[config.mk]
export PLATFORM = asap7
export DESIGN_NAME = ps2_key_decoder
export DESIGN_NICKNAME = d
export VERILOG_FILES = /design/src/rtl/ps2_key_decoder.sv
export SDC_FILE = /design/constraint.sdc
export NUM_CORES = 1
export LEC_CHECK = 0
export BUFFER_PORTS_ARGS = -buffer_cell BUFx2_ASAP7_75t_R
export CORE_ASPECT_RATIO = 1.5
export CORE_MARGIN = 1.5
export CORE_UTILIZATION = 40
export CORNER = TC
export DETAILED_ROUTE_END_ITERATION = 6
export MAX_ROUTING_LAYER = M5
export PLACE_DENSITY = 0.56
export SLEW_MARGIN = 25
export SYNTH_ARGS = -nofsm -noshare
export SYNTH_HDL_FRONTEND = slang
export SYNTH_SLANG_ARGS = --single-unit
[constraint.sdc]
# times in ps, capacitances in fF
create_clock -name clk -period 520 [get_ports clk]
set_clock_uncertainty 20 [all_clocks]
set_input_delay 52 -clock clk [delete_from_list [all_inputs] [get_ports clk]]
set_output_delay 52 -clock clk [all_outputs]
set_load 2 [all_outputs]
[src/rtl/ps2_key_decoder.sv]
// ps2_key_decoder: decodes PS/2 make/break scancodes (incl. E0 extended) into a held game key code
module ps2_key_decoder #(
  parameter int SYNC_STAGES    = 2,
  parameter int TIMEOUT_CYCLES = 20000
) (
  input  logic       clk,
  input  logic       rst,
  input  logic       PS2_clk,
  input  logic       PS2_data,
  output logic [2:0] key,
  output logic       key_event,
  output logic       frame_err
);
  localparam int TW = $clog2(TIMEOUT_CYCLES + 1);
  typedef enum logic [1:0] {IDLE, SHIFT, CHECK} state_t;
  state_t state, next_state;
  logic [SYNC_STAGES-1:0] clk_sync, data_sync;
  logic sync_clk, sync_data, clk_prev, fall;
  logic [3:0] bitcnt;
  logic [9:0] sr;
  logic [TW-1:0] tcnt;
  logic ext, brk, err_c, valid_c, abort, ok, pfx;
  logic [7:0] b;
  logic [2:0] code, new_key;
  assign sync_clk  = clk_sync[SYNC_STAGES-1];
  assign sync_data = data_sync[SYNC_STAGES-1];
  assign fall      = clk_prev & ~sync_clk;
  assign ok        = sr[9] & (^sr[8:0]);
  assign b         = sr[7:0];
  assign pfx       = (b == 8'hE0) || (b == 8'hF0);
  // Bring the asynchronous PS/2 lines into the clk domain; idle bus is high
  always_ff @(posedge clk or posedge rst)
    if (rst) begin
      clk_sync  <= '1;
      data_sync <= '1;
      clk_prev  <= 1'b1;
    end else begin
      clk_sync  <= {clk_sync[SYNC_STAGES-2:0], PS2_clk};
      data_sync <= {data_sync[SYNC_STAGES-2:0], PS2_data};
      clk_prev  <= sync_clk;
    end
  // Frame FSM state register
  always_ff @(posedge clk or posedge rst)
    if (rst) state <= IDLE;
    else     state <= next_state;
  // Frame FSM transitions plus error / byte-valid strobes
  always_comb begin
    next_state = state;
    err_c      = 1'b0;
    valid_c    = 1'b0;
    abort      = 1'b0;
    case (state)
      IDLE:
        if (fall) begin
          next_state = sync_data ? IDLE : SHIFT;
          err_c      = sync_data;
        end
      SHIFT:
        if (fall) next_state = (bitcnt == 4'd9) ? CHECK : SHIFT;
        else if (tcnt == TW'(TIMEOUT_CYCLES - 1)) begin
          next_state = IDLE;
          err_c      = 1'b1;
          abort      = 1'b1;
        end
      CHECK: begin
        next_state = IDLE;
        valid_c    = ok;
        err_c      = ~ok;
        abort      = ~ok;
      end
      default: next_state = IDLE;
    endcase
  end
  // Bit shifter (LSB first, ends with parity at [8] and stop at [9]), bit and timeout counters
  always_ff @(posedge clk or posedge rst)
    if (rst) begin
      bitcnt <= '0;
      sr     <= '0;
      tcnt   <= '0;
    end else begin
      bitcnt <= (state == IDLE) ? 4'd0 : (state == SHIFT && fall) ? bitcnt + 4'd1 : bitcnt;
      sr     <= (state == SHIFT && fall) ? {sync_data, sr[9:1]} : sr;
      tcnt   <= (state == SHIFT && !fall) ? tcnt + 1'b1 : '0;
    end
  // Scancode lookup and the key value a non-prefix byte would produce
  always_comb begin
    code    = ext ? (b == 8'h75 ? 3'd3 : b == 8'h6B ? 3'd5 : b == 8'h74 ? 3'd6 : b == 8'h72 ? 3'd7 : 3'd0)
                  : (b == 8'h2D ? 3'd1 : b == 8'h29 ? 3'd2 : b == 8'h1A ? 3'd4 : 3'd0);
    new_key = (code == 3'd0) ? key : !brk ? code : (code == key) ? 3'd0 : key;
  end
  // Prefix flags, held key and the one-cycle event/error pulses
  always_ff @(posedge clk or posedge rst)
    if (rst) begin
      ext       <= 1'b0;
      brk       <= 1'b0;
      key       <= 3'd0;
      key_event <= 1'b0;
      frame_err <= 1'b0;
    end else begin
      frame_err <= err_c;
      key_event <= valid_c && !pfx && (new_key != key);
      if (abort) begin
        ext <= 1'b0;
        brk <= 1'b0;
      end else if (valid_c) begin
        if (b == 8'hE0) ext <= 1'b1;
        else if (b == 8'hF0) brk <= 1'b1;
        else begin
          ext <= 1'b0;
          brk <= 1'b0;
          key <= new_key;
        end
      end
    end
endmodule

After elaboration in Yosys (flattened, before gate mapping)
Index checks and enable logic that the tools add are counted.
{"block": "op_classes", "addsub": 2, "n_eq_ne": 19, "mux": 34, "n_bitwise": 7, "n_reduce_logical": 16}
{"cell": "two-way mux 3 bit", "n": 11}
{"cell": "equality test 8 x 7 -> 1 bit, second input constant", "n": 4}
{"cell": "equality test 8 x 6 -> 1 bit, second input constant", "n": 2}
{"cell": "equality test 8 bit, second input constant", "n": 2}
{"cell": "adder 15 x 1 -> 15 bit, second input constant", "n": 1}
{"cell": "equality test 15 bit, second input constant", "n": 1}
{"cell": "two-way mux 15 bit", "n": 1}
{"cell": "two-way mux 1 bit", "n": 13}
{"cell": "XOR reduction 9 bit", "n": 1}
{"cell": "equality test 8 x 5 -> 1 bit, second input constant", "n": 1}
{"cell": "two-way mux 2 bit", "n": 4}
{"cell": "two-way mux 4 bit", "n": 2}
{"cell": "AND reduction 2 bit", "n": 3}
{"cell": "NOT 1 bit", "n": 5}
{"cell": "adder 4 x 1 -> 4 bit, second input constant", "n": 1}
{"cell": "equality test 4 bit, second input constant", "n": 1}
{"cell": "logical AND 1 bit", "n": 4}
{"cell": "inequality test 2 bit, second input constant", "n": 2}
{"cell": "one-hot mux 2 bit (2 select lines)", "n": 1}
{"cell": "AND reduction 4 bit", "n": 1}
{"cell": "nonzero test 2 bit", "n": 2}
{"cell": "equality test 3 bit", "n": 1}
{"cell": "zero test 3 bit", "n": 1}
{"cell": "inequality test 3 x 2 -> 1 bit, second input constant", "n": 1}
{"cell": "10 further kinds", "n": 12}
{"block": "totals", "regBits": 43, "inputBits": 4, "output_inout_bits": 5, "elab_cells": 90}

Logic depth before layout (Yosys ltp)
Gate-level depths: netlist (run 1).
{"block": "depth", "ltp_word": 12, "depth_mapped": 9, "mapped_depth_nobuf": 8}

Least setup slack after synthesis (run 1)
Ideal clock, no wire load.
{"block": "synth_path", "kind": "reg-to-reg", "from": "reg tcnt[0]", "to": "reg tcnt[14]", "setup_time_ps": 19.8, "arrival_time_ps": 340.5, "required_ps": 480.2, "setup_slack_ps": 139.7, "stages_incl_launch_ff": 9, "n_path_buf": 0, "period_less_slack_ps": 380.3, "cell_sequence": "DFFASRHQNx1 > OR3x1 > OR2x2 > OR2x2 > OR3x1 > OR3x2 > OR3x2 > OAI21x1 > AND3x2"}
{"block": "synth_via", "elab_chain_cells": 2}
{"element": "start: declaration", "line_no": "21", "rtl": "logic [TW-1:0] tcnt;"}
{"element": "start signal: assignment", "line_no": "83", "rtl": "tcnt <= (state == SHIFT && !fall) ? tcnt + 1'b1 : '0;"}
{"element": "adder 15 x 1 -> 15 bit", "line_no": "83"}
{"element": "two-way mux 15 bit", "line_no": "83"}
No other way between the ends.
A chain may end at the register's enable or synchronous reset.

Worst setup path after layout (run 1)
Same ends and word-level chain as after synthesis.

==> results of run 1 <==
-- final timing paths --
check	slack (ps)	startpoint	end	cells after the start
max in group asynchronous	375	rst	clk_sync[1]	2
max	121	tcnt[0]	tcnt[14]	8
min	6	PS2_data	data_sync[0]	3
min in group asynchronous	15	rst	tcnt[0]	2
min reg2reg	27	clk_sync[0]	clk_sync[1]	1
max reg2reg	121	tcnt[0]	tcnt[14]	8
-- metrics by stage --
| step | hold slack (ps) | utilization [%] | worst slack, ps | cells |
|---|---|---|---|---|
| 3_5_place_dp | 28.7 | 46.9 | 125 | 347 |
| 2_1_floorplan | 21.6 | - | 140 | 264 |
| 3_3_place_gp | 26.9 | 46.9 | 129 | 347 |
| 4_1_cts | 4.90 | 48.5 | 121 | 359 |
| 5_1_grt | 3.23 | 48.5 | 112 | 359 |
| 6_report | 6.34 | 48.5 | 121 | 359 |
-- timing repair --
action	CTS	global route
hold buffers	4	0
endpoints found under the hold margin	2	0
setup endpoints to repair	0	0
-- flip-flops by register name, indices dropped and copies added (netlist names) --
name / cells
sr: 10
brk: 1
tcnt: 15
state: 2
bitcnt: 4
data_sync: 2
ext: 1
key_event: 1
key: 3
clk_sync: 2
clk_prev: 1
frame_err: 1
-- logic make-up (layout without fill, tap and decap cells) --
logic type	after synthesis	count (layout)
xor+xnor	12	12
simple gates	88	88
other cells	1	43
buf+inv	34	49
flops	43	43
compound gates	44	44
-- power by group --
group          leakage, nW  internal [mW]  switching (mW)  total (mW)
combinational         17.7         0.0753          0.0551       0.130
sequential            6.97         0.0998          0.0279       0.128
clock                 1.22         0.0327          0.0328      0.0655
-- layer usage --
metal	part of all wire [%]	up-vias	GRT usage, %
M7	0	-	-
M6	0	0	-
M5	1.9	0	1.47
M4	4.9	9	1.50
M3	54	56	10.3
M2	39	1223	9.42
M1	-	819	-
-- final cells by class --
class	count	area [um2]
clock buffer	7	0.889
clock inverter	1	0.0729
fill	440	41.2
inverter	28	1.24
multi-input combinational	144	15.0
sequential	43	16.3
tap	80	2.33
tie	43	1.88
timing repair buffer	13	0.962
-- placed cells by master (no fill, tap or decap), types with 9 or more instances in the layout --
master	Yosys	routed
DFFASRHQNx1	43	43
TIEHIx1	1	43
INVx1	28	27
NAND2x1	23	23
OR3x1	14	14
AND3x1	14	14
BUFx2	6	12
OA21x2	11	11
AO21x1	10	10
AND2x2	9	9
-- worst max-delay path: stages (launching register included) --
cell and delay [ps]:
DFFASRHQNx1 76, OR3x1 43, OR2x2 32, OR2x2 30, OR3x1 42, OR3x2 48
OR3x2 46, OAI21x1 15, AND3x2 29
==> metrics.md, run 1 <==
| Metric | Value |
|---|---|
| Outcome | `completed` |
| #FFs+latches synth | `43` |
| Clock-pin slew on the worst setup and hold paths | `25 ps` |
| WL/cell | `around 1.5 um` |
| Num rows | `40` |
| Adder-Cell Fraction of Synth Area | `0%` |
| Max_cap viols | `0` |
| Register area share after synthesis | `roughly half` |
| Die Height | `around 14 um` |
| Routed length on M2 | `207 um` |
| Antenna viol nets, final | `0` |
| DR pass1 iterations | `2` |
| RSZ-0062 raised after global routing | `false` |
| Pleak | `between 20 and 30 nW` |
| CP Data Required Time | `around 540 ps` |
| Final Power | `between 300 and 400 uW` |
| Pwr/cell area | `8360 mW/mm2` |
| Initial Util | `between 40 and 50%` |
| Post-cts gate resize count | `0` |
| Final hold vios | `0` |
| Synth-to-Final Area Change | `17.2%` |
| Count leader, synth | `DFFASRHQNx1` |
| XOR/XNOR Fraction of Synth Area | `5.87%` |
| Global route overflow | `0` |
| Die width | `between 10 and 15 um` |
| Root buffer cell | `BUFx4` |
| Synth area leaders | `DFFASRHQNx1 49%, NAND2x1 6.1%, XNOR2x2 3.9%` |
| Core area | `about 80 um2` |
| Crit path launch type | `flip-flop` |
| Hold Path Class | `in2reg` |
| Initial DRC Count | `just under 80` |
| Ys Warns | `1` |
| Crit path kind | `reg2reg` |
| Leading area contributor after synthesis | `DFFASRHQNx1` |
| Gr usage total | `under 10%` |
| Post-DP HPWL | `between 300 and 400 um` |
| Largest net degree at the start of global routing | `44` |
| Ports | `9` |
| Crit. End Element | `flip-flop` |
| Number of vias in the routed layout | `2107` |
| Length of routed M4 wiring | `between 20 and 30 um` |
| Total Wirelength | `around 540 um` |
| FMAX | `roughly 2500 MHz` |
| Post-layout instance area | `a little under 40 um2` |
| Gate Count Post-Synth | `between 200 and 250` |
| Full die area | `~150 um2` |
| Slew headroom | `36.0%` |
| Clk buf depth | `2` |
| Postcts setup bufs | `0` |
| Area after DPL | `roughly 37 um2` |
| Clock latency on the worst-skew pair | `57 ps` |
| CTS tree | `built` |
| Diodes inserted | `0` |
| IO Port Bufs | `8` |
| Number of distinct library cells after synthesis | `31` |
| Simple-gate portion of the synthesized area | `24.7%` |
| Top cell type's share of synthesized area | `about half` |
| Share of layout cells above drive strength 1 | `~25%` |
| # setup viols final | `0` |
| Crit path DAT | `420 ps` |
| Setup TNS | `0 ps` |
| Commonest cells post-synth | `43 x DFFASRHQNx1, 28 x INVx1, 23 x NAND2x1` |
| First-pass GRT wire length | `approximately 910 um` |
| Syn Area/Cell | `approximately 0.15 um2` |
| Ys async rst share | `100%` |
| Number of remaining DRC errors | `0` |
| Crit share post-route | `about three quarters` |
| Largest family of logic cells by synthesized area | `simple AND/OR/NAND/NOR gates` |
| Post-route minimum period | `approximately 400 ps` |
| Layout net count | `roughly 280` |
| Post-Syn Area | `between 30 and 40 um2` |
| M3 WL post-DR | `between 200 and 300 um` |
| Vias in the first global route | `between 1.5k and 2k` |
| CTS buffer count | `5` |
| Via density | `5.87` |
| Crit Path Max Fanout | `6` |
| Clock Sinks | `43` |
| Gpl congestion | `approximately 0.54` |
| Max VDD drop | `between 0.002 and 0.003 V` |
| Post-synthesis compound-gate area fraction | `between 10% and 20%` |
| Fin. max-slew vios | `0` |
| Ys flop type | `DFFASRHQNx1` |
| CTS H-Tree Depth | `2` |
| Worst-Margin Slew | `slightly above 200 ps` |
Power figures use the tool's default switching activity.
==> run 2: changes to the inputs <==
Settings changed: ABC_AREA set to 1, PLACE_DENSITY 0.56 to 0.58.
Clock period 520 ps to 365 ps, I/O delays scaled along.
==> run 2 against run 1 <==
Setup slack got worse by 110 ps. Maximum frequency rose by 14%. Routed wire length rose by 8.6%. Worst hold slack improved by 0.62 ps. First-iteration DRC count fell by 26%. Die area rose by 12%. Register-to-register slack got worse by 110 ps. Sequential share of layout area fell by 5.4 points. Critical path type unchanged.
==> metrics.md, run 2 <==
| Metric | Value |
|---|---|
| Largest net degree at the start of global routing | `27` |
| Post-layout instance area | `between 40 and 50 um2` |
| Routed length on M2 | `about 210 um` |
| Final hold vios | `0` |
| IO Port Bufs | `8` |
| Leading area contributor after synthesis | `DFFASRHQNx1` |
| GRT M4 Usage | `between 1 and 1.5%` |
| DR pass1 iterations | `3` |
| CTS H-Tree Depth | `2` |
| Initial DRC Count | `57` |
| Pint | `~180 uW` |
| Crit path DAT | `between 300 and 400 ps` |
| Fin util | `48.2%` |
| Num rows | `43` |
| Pleak | `31.4 nW` |
| Crit path launch type | `flip-flop` |
| Clock-pin slew on the worst setup and hold paths | `about 27 ps` |
| #FFs+latches synth | `between 40 and 50` |
| Full die area | `165 um2` |
| Clk pwr share | `26.2%` |
| Worst-Margin Slew | `between 100 and 150 ps` |
| CTS tree | `built` |
| Flop pwr share | `about two fifths` |
| Max_cap viols | `0` |
| Psw | `117 uW` |
| CP Data Required Time | `around 380 ps` |
| Ys Warns | `1` |
| Layout net count | `between 300 and 400` |
| Synth area leaders | `DFFASRHQNx1 43%, NAND2x1 8.7%, NOR2x1 7.5%` |
| Top reg by flops | `tcnt` |
| Max VDD drop | `0.00200 V` |
| Number of distinct library cells after synthesis | `32` |
| Global route overflow | `0` |
| M3 WL post-DR | `335 um` |
| Top flop regs | `tcnt (15), sr (10), bitcnt (4)` |
| Gpl congestion | `approximately 0.58` |
| GRT Max-Usage Layer | `M3` |
| WHS | `between 6 and 7 ps` |
| Ys async rst share | `between 90% and 100%` |
| RSZ-0062 raised after global routing | `false` |
| Commonest cells post-synth | `43 x DFFASRHQNx1, 38 x INVx1, 38 x NAND2x1` |
| Syn Area/Cell | `0.135 um2` |
| Pwr/cell area | `roughly 6600 mW/mm2` |
| Final Power | `approximately 300 uW` |
| Hold Path Class | `in2reg` |
| Clock Sinks | `between 40 and 50` |
| FMAX | `about 2900 MHz` |
| M2 Use GR | `under 10%` |
| Post-Syn Area | `approximately 38 um2` |
| GR Layer Usage M3 | `a little over a tenth` |
| Crit. End Element | `flip-flop` |
| Pre-CTS setup slack | `17.2 ps` |
| Root buffer cell | `BUFx4` |
| Number of vias in the routed layout | `2332` |
| Max reg flops | `15` |
| Setup TNS | `0 ps` |
| Gate Count Post-Synth | `283` |
| Commonest non-fill, non-tap cells in the layout | `43 x DFFASRHQNx1, 43 x TIEHIx1, 38 x NAND2x1, 37 x INVx1, 33 x NOR2x1` |
| Top cell type's share of synthesized area | `approximately 43%` |
| Post-route insts no fill | `436` |
| Crit path kind | `reg2reg` |
| Outcome | `completed` |
| Crit share post-route | `95.7%` |
| Synth-to-Final Area Change | `16.0%` |
| Count leader, synth | `DFFASRHQNx1` |
| Ys flop type | `DFFASRHQNx1` |
| Register area share after synthesis | `between 40 and 50%` |
| Setup ws final | `~16 ps` |
| Via density | `~5.3` |
| Core area | `between 90 and 100 um2` |
| First-pass GRT wire length | `roughly 1 mm` |
| Antenna viol nets, final | `0` |
| Diodes inserted | `0` |
| Sw Ratio | `between 30 and 40%` |
| Placed cell count | `420` |
| Die Height | `roughly 15 um` |
| CTS buffer count | `5` |
| WL/cell | `around 1.3 um` |
| Ports | `9` |
| Clk buf depth | `2` |
| Gr usage total | `between 5 and 6%` |
| Comb power frac | `between 30% and 40%` |
| Total Wirelength | `581 um` |
| Clock latency on the worst-skew pair | `between 50 and 60 ps` |
| Vias in the first global route | `around 2.3k` |
| Slew headroom | `between 60 and 70%` |
| Fin. max-slew vios | `0` |
| Area after DPL | `roughly 43 um2` |
| Post-route minimum period | `around 350 ps` |
| Initial Util | `about two fifths` |
| Post-DP HPWL | `471 um` |
| # setup viols final | `0` |
| Crit Path Max Fanout | `6` |
| Number of remaining DRC errors | `0` |
| Length of routed M4 wiring | `between 20 and 25 um` |
| Die width | `approximately 11 um` |
| Share of layout cells above drive strength 1 | `a little over a fifth` |
==> run 2: cell count changes in the layout (fill, tap and decap cells not counted), moves of 8 or more <==
cell     previous run  this run
NOR2x1              3        33
NAND2x1            23        38
AOI21x1             6        18
INVx1              27        37
OA21x2             11         2
NAND2x2             0         8
OR3x1              14         6
==> run 2: logic make-up (layout without fill, tap and decap cells) <==
family	Yosys count	in the layout	synth area share [%]
and+or+nand+nor	134	134	34.3
buffers and inverters	55	80	8.25
AOI/OAI and AO/OA	46	46	13.1
DFF	43	43	42.5
xor gates and xnor gates	4	4	1.71
other	1	43	0.114
==> run 2: worst max-delay path, cell delays in order (launching register included) <==
cell	delay [ps]
DFFASRHQNx1	95
NAND2x2	34
NOR2x2	16
NAND2x2	19
INVx3	10
OAI21x1	19
AND2x4	27
NAND2x2	9
NAND3x1	18
AOI21x1	20
AND2x4	29
OAI21x1	12
==> run 2: path summary, 6_finish.rpt <==
check | startpoint | to | slack, ps | depth (start not counted)
setup / recovery | sr[3] | key[0] | 16 | 11
hold / removal | PS2_data | data_sync[0] | 7 | 4
setup reg to reg | sr[3] | key[0] | 16 | 11
hold reg to reg | clk_sync[0] | clk_sync[1] | 26 | 1
max in group asynchronous | rst | tcnt[1] | 215 | 5
min in group asynchronous | rst | sr[6] | 11 | 4
==> run 2: timing repair <==
item	4_1_cts	5_1_grt
hold endpoints to repair	22	0
hold buffers	8	0
setup buffers	0	0
resized for setup	0	0
==> run 2: power by group through the flow <==
stage	Sequential, mW	Clock (mW)	Combinational (mW)
detailed placement	0.119	0	0.0995
global placement	0.119	0	0.0996
CTS	0.116	0.0789	0.101
global route	0.116	0.0833	0.107
floorplan	0.119	0	0.0866
finish	0.115	0.0767	0.100
==> run 2: routing by layer <==
layer	part of all wire, %	vias up
M4	4.0	9
M5	2.6	0
M6	0	0
M1	-	972
M7	0	-
M2	35	1301
M3	58	50
==> run 2: area by class of cell <==
| type | count | area [um2] |
|---|---|---|
| tap | 86 | 2.51 |
| fill | 539 | 47.7 |
| sequential | 43 | 16.3 |
| inverter | 48 | 2.33 |
| multi-input combinational | 184 | 18.8 |
| tie | 43 | 1.88 |
| clock buffer | 5 | 0.510 |
| clock inverter | 3 | 0.233 |
| timing repair buffer | 24 | 1.87 |
==> run 3: changes to the inputs <==
Settings changed: BUFFER_PORTS_ARGS -buffer_cell BUFx2_ASAP7_75t_R to unset, DONT_BUFFER_PORTS set to 1, PLACE_DENSITY 0.58 to 0.57.
==> run 3 against run 2 <==
Critical path depth is the same. Routed wire length grew 5.3%. Largest power group unchanged. Non-clock buffer count shrank 4. Critical path type unchanged.
==> metrics.md, run 3 (same netlist as run 2, synthesis figures left out) <==
| Metric | Value |
|---|---|
| CP Depth | `11` |
| IO Port Bufs | `0` |
| Number of vias in the routed layout | `~2.3k` |
| Buf/Inv on CP | `2` |
| Crit share post-route | `a little over nine tenths` |
| R2r worst-path depth | `11` |
| Die width | `around 11 um` |
| CTS buffer count | `5` |
| Antenna viol nets, final | `0` |
| Slowest CP cell | `DFFASRHQNx1` |
| Outcome | `completed` |
| Setup ws final | `between 15 and 20 ps` |
| Clock Sinks | `43` |
| Max_cap viols | `0` |
| Pre-CTS setup slack | `roughly 14 ps` |
| Worst-path cell chain | `INVx3 -> NAND2x2 -> INVx1 -> AND3x1 -> NAND2x1 -> AOI21x1 -> AOI21x1 -> NAND3x1 -> AOI21x1 -> AND2x4 -> OAI21x1` |
| Worst R2R Setup Slack | `18 ps` |
| Pleak | `between 30 and 40 nW` |
| Final Power | `306 uW` |
| Layout net count | `349` |
| Post-route minimum period | `347 ps` |
| Slowest stage delay, CP | `between 90 and 100 ps` |
| Clock-pin slew on the worst setup and hold paths | `25 ps` |
| Die Height | `roughly 15 um` |
| Final hold vios | `0` |
| Commonest non-fill, non-tap cells in the layout | `43 x DFFASRHQNx1, 43 x TIEHIx1, 38 x NAND2x1, 37 x INVx1, 33 x NOR2x1` |
| Length of routed M4 wiring | `20 um` |
| Number of remaining DRC errors | `0` |
| Post-DP HPWL | `464 um` |
| Synth-to-Final Area Change | `15.7%` |
| Setup crit start | `sr[3]` |
| Vias in the first global route | `between 2k and 2.5k` |
| Routed length on M2 | `between 200 and 250 um` |
| Initial DRC Count | `66` |
| Worst-Margin Slew | `around 96 ps` |
| Root buffer cell | `BUFx4` |
| Hold Path Class | `in2reg` |
| Crit path DAT | `366 ps` |
| Via density | `between 5 and 6` |
| Gpl congestion | `0.570` |
| Fin. max-slew vios | `0` |
| Top reg by flops | `tcnt` |
| Initial Util | `about two fifths` |
| RSZ-0062 raised after global routing | `false` |
| Most frequent cell on the critical path | `AOI21x1` |
| Full die area | `around 160 um2` |
| Setup TNS | `0 ps` |
| CP Capture Point | `key[0]` |
| Max VDD drop | `roughly 0.0025 V` |
| Clk buf depth | `2` |
| Largest net degree at the start of global routing | `22` |
| Core area | `~92 um2` |
| M3 WL post-DR | `approximately 360 um` |
| Share of layout cells above drive strength 1 | `around a fifth` |
| Delay-heaviest family, CP | `simple AND/OR/NAND/NOR gates` |
| Gr usage total | `6.27%` |
| Fin util | `around half` |
| R2r endpoint | `key[0]` |
| DR pass1 iterations | `2` |
| Slew headroom | `~70%` |
| Global route overflow | `0` |
| R2R Path Start | `sr[3]` |
| Crit Path Max Fanout | `6` |
| WL/cell | `about 1.4 um` |
| Total Wirelength | `612 um` |
| Num rows | `43` |
| Clock latency on the worst-skew pair | `between 50 and 60 ps` |
| # setup viols final | `0` |
| Crit path launch type | `flip-flop` |
| CP Data Required Time | `around 380 ps` |
| Pwr/cell area | `6890 mW/mm2` |
| CTS tree | `built` |
| Post-cts gate resize count | `0` |
| Crit path kind | `reg2reg` |
| First-pass GRT wire length | `between 1 and 1.5 mm` |
| Crit. End Element | `flip-flop` |
| CTS H-Tree Depth | `2` |
| FMAX | `between 2000 and 3000 MHz` |
| Diodes inserted | `0` |
| Max reg flops | `15` |
| Ports | `9` |
| Top flop regs | `tcnt (15), sr (10), bitcnt (4)` |
[run 3: changes by cell type in the layout (fill, tap and decap cells not counted), sizes merged]
cell,previous run,this run
INV,51,49
BUF,29,27
[run 3: routing by layer]
layer / up-vias / part of all wire, % / GRT usage, %
M3: 30 / 59 / 11.6
M5: 0 / 2.3 / 1.64
M2: 1327 / 35 / 8.42
M1: 965 / - / -
M6: 0 / 0 / -
M7: - / 0 / -
M4: 9 / 3.3 / 1.35
[run 3: stage by stage]
stage	instance area (um2)	hold slack, ps	cells
3_5_place_dp	42.5	6.20	411
2_1_floorplan	40.2	6.12	325
4_1_cts	44.4	5.92	432
6_report	44.4	8.58	432
5_1_grt	44.4	5.55	432
3_3_place_gp	42.5	6.18	411
[run 3: timing repair]
action,CTS,global route
hold endpoints to repair,28,0
hold buffers,13,0
setup buffers,0,0
[run 3: worst reg2reg max path, delay by kind of cell, from the launching register on]
family          cells  stage delay [ps]
simple gates        5              108
flops               1               94
buf+inv             2               43
compound gates      4               64
[run 3: worst min path at each step]
stage | startpoint | endpoint | slack (ps) | depth (start not counted)
after global placement | PS2_data | data_sync[0] | 6 | 0
after CTS | PS2_data | data_sync[0] | 6 | 4
after floorplan | PS2_clk | clk_sync[0] | 6 | 0
after detailed placement | PS2_data | data_sync[0] | 6 | 0
after global routing | PS2_data | data_sync[0] | 6 | 4
final | PS2_data | data_sync[0] | 9 | 4
[run 3: final cells by class]
class                      count  area (um2)
clock buffer                   7       0.889
clock inverter                 1      0.0729
fill                         521        47.8
inverter                      48        2.33
multi-input combinational    184        18.8
sequential                    43        16.3
tap                           86        2.51
tie                           43        1.88
timing repair buffer          20        1.56
[run 3: power by group]
group          leakage (nW)  internal [mW]  switching, mW
registers              6.37          0.102         0.0143
logic                  23.5         0.0436         0.0542
clock network          1.22         0.0465         0.0448
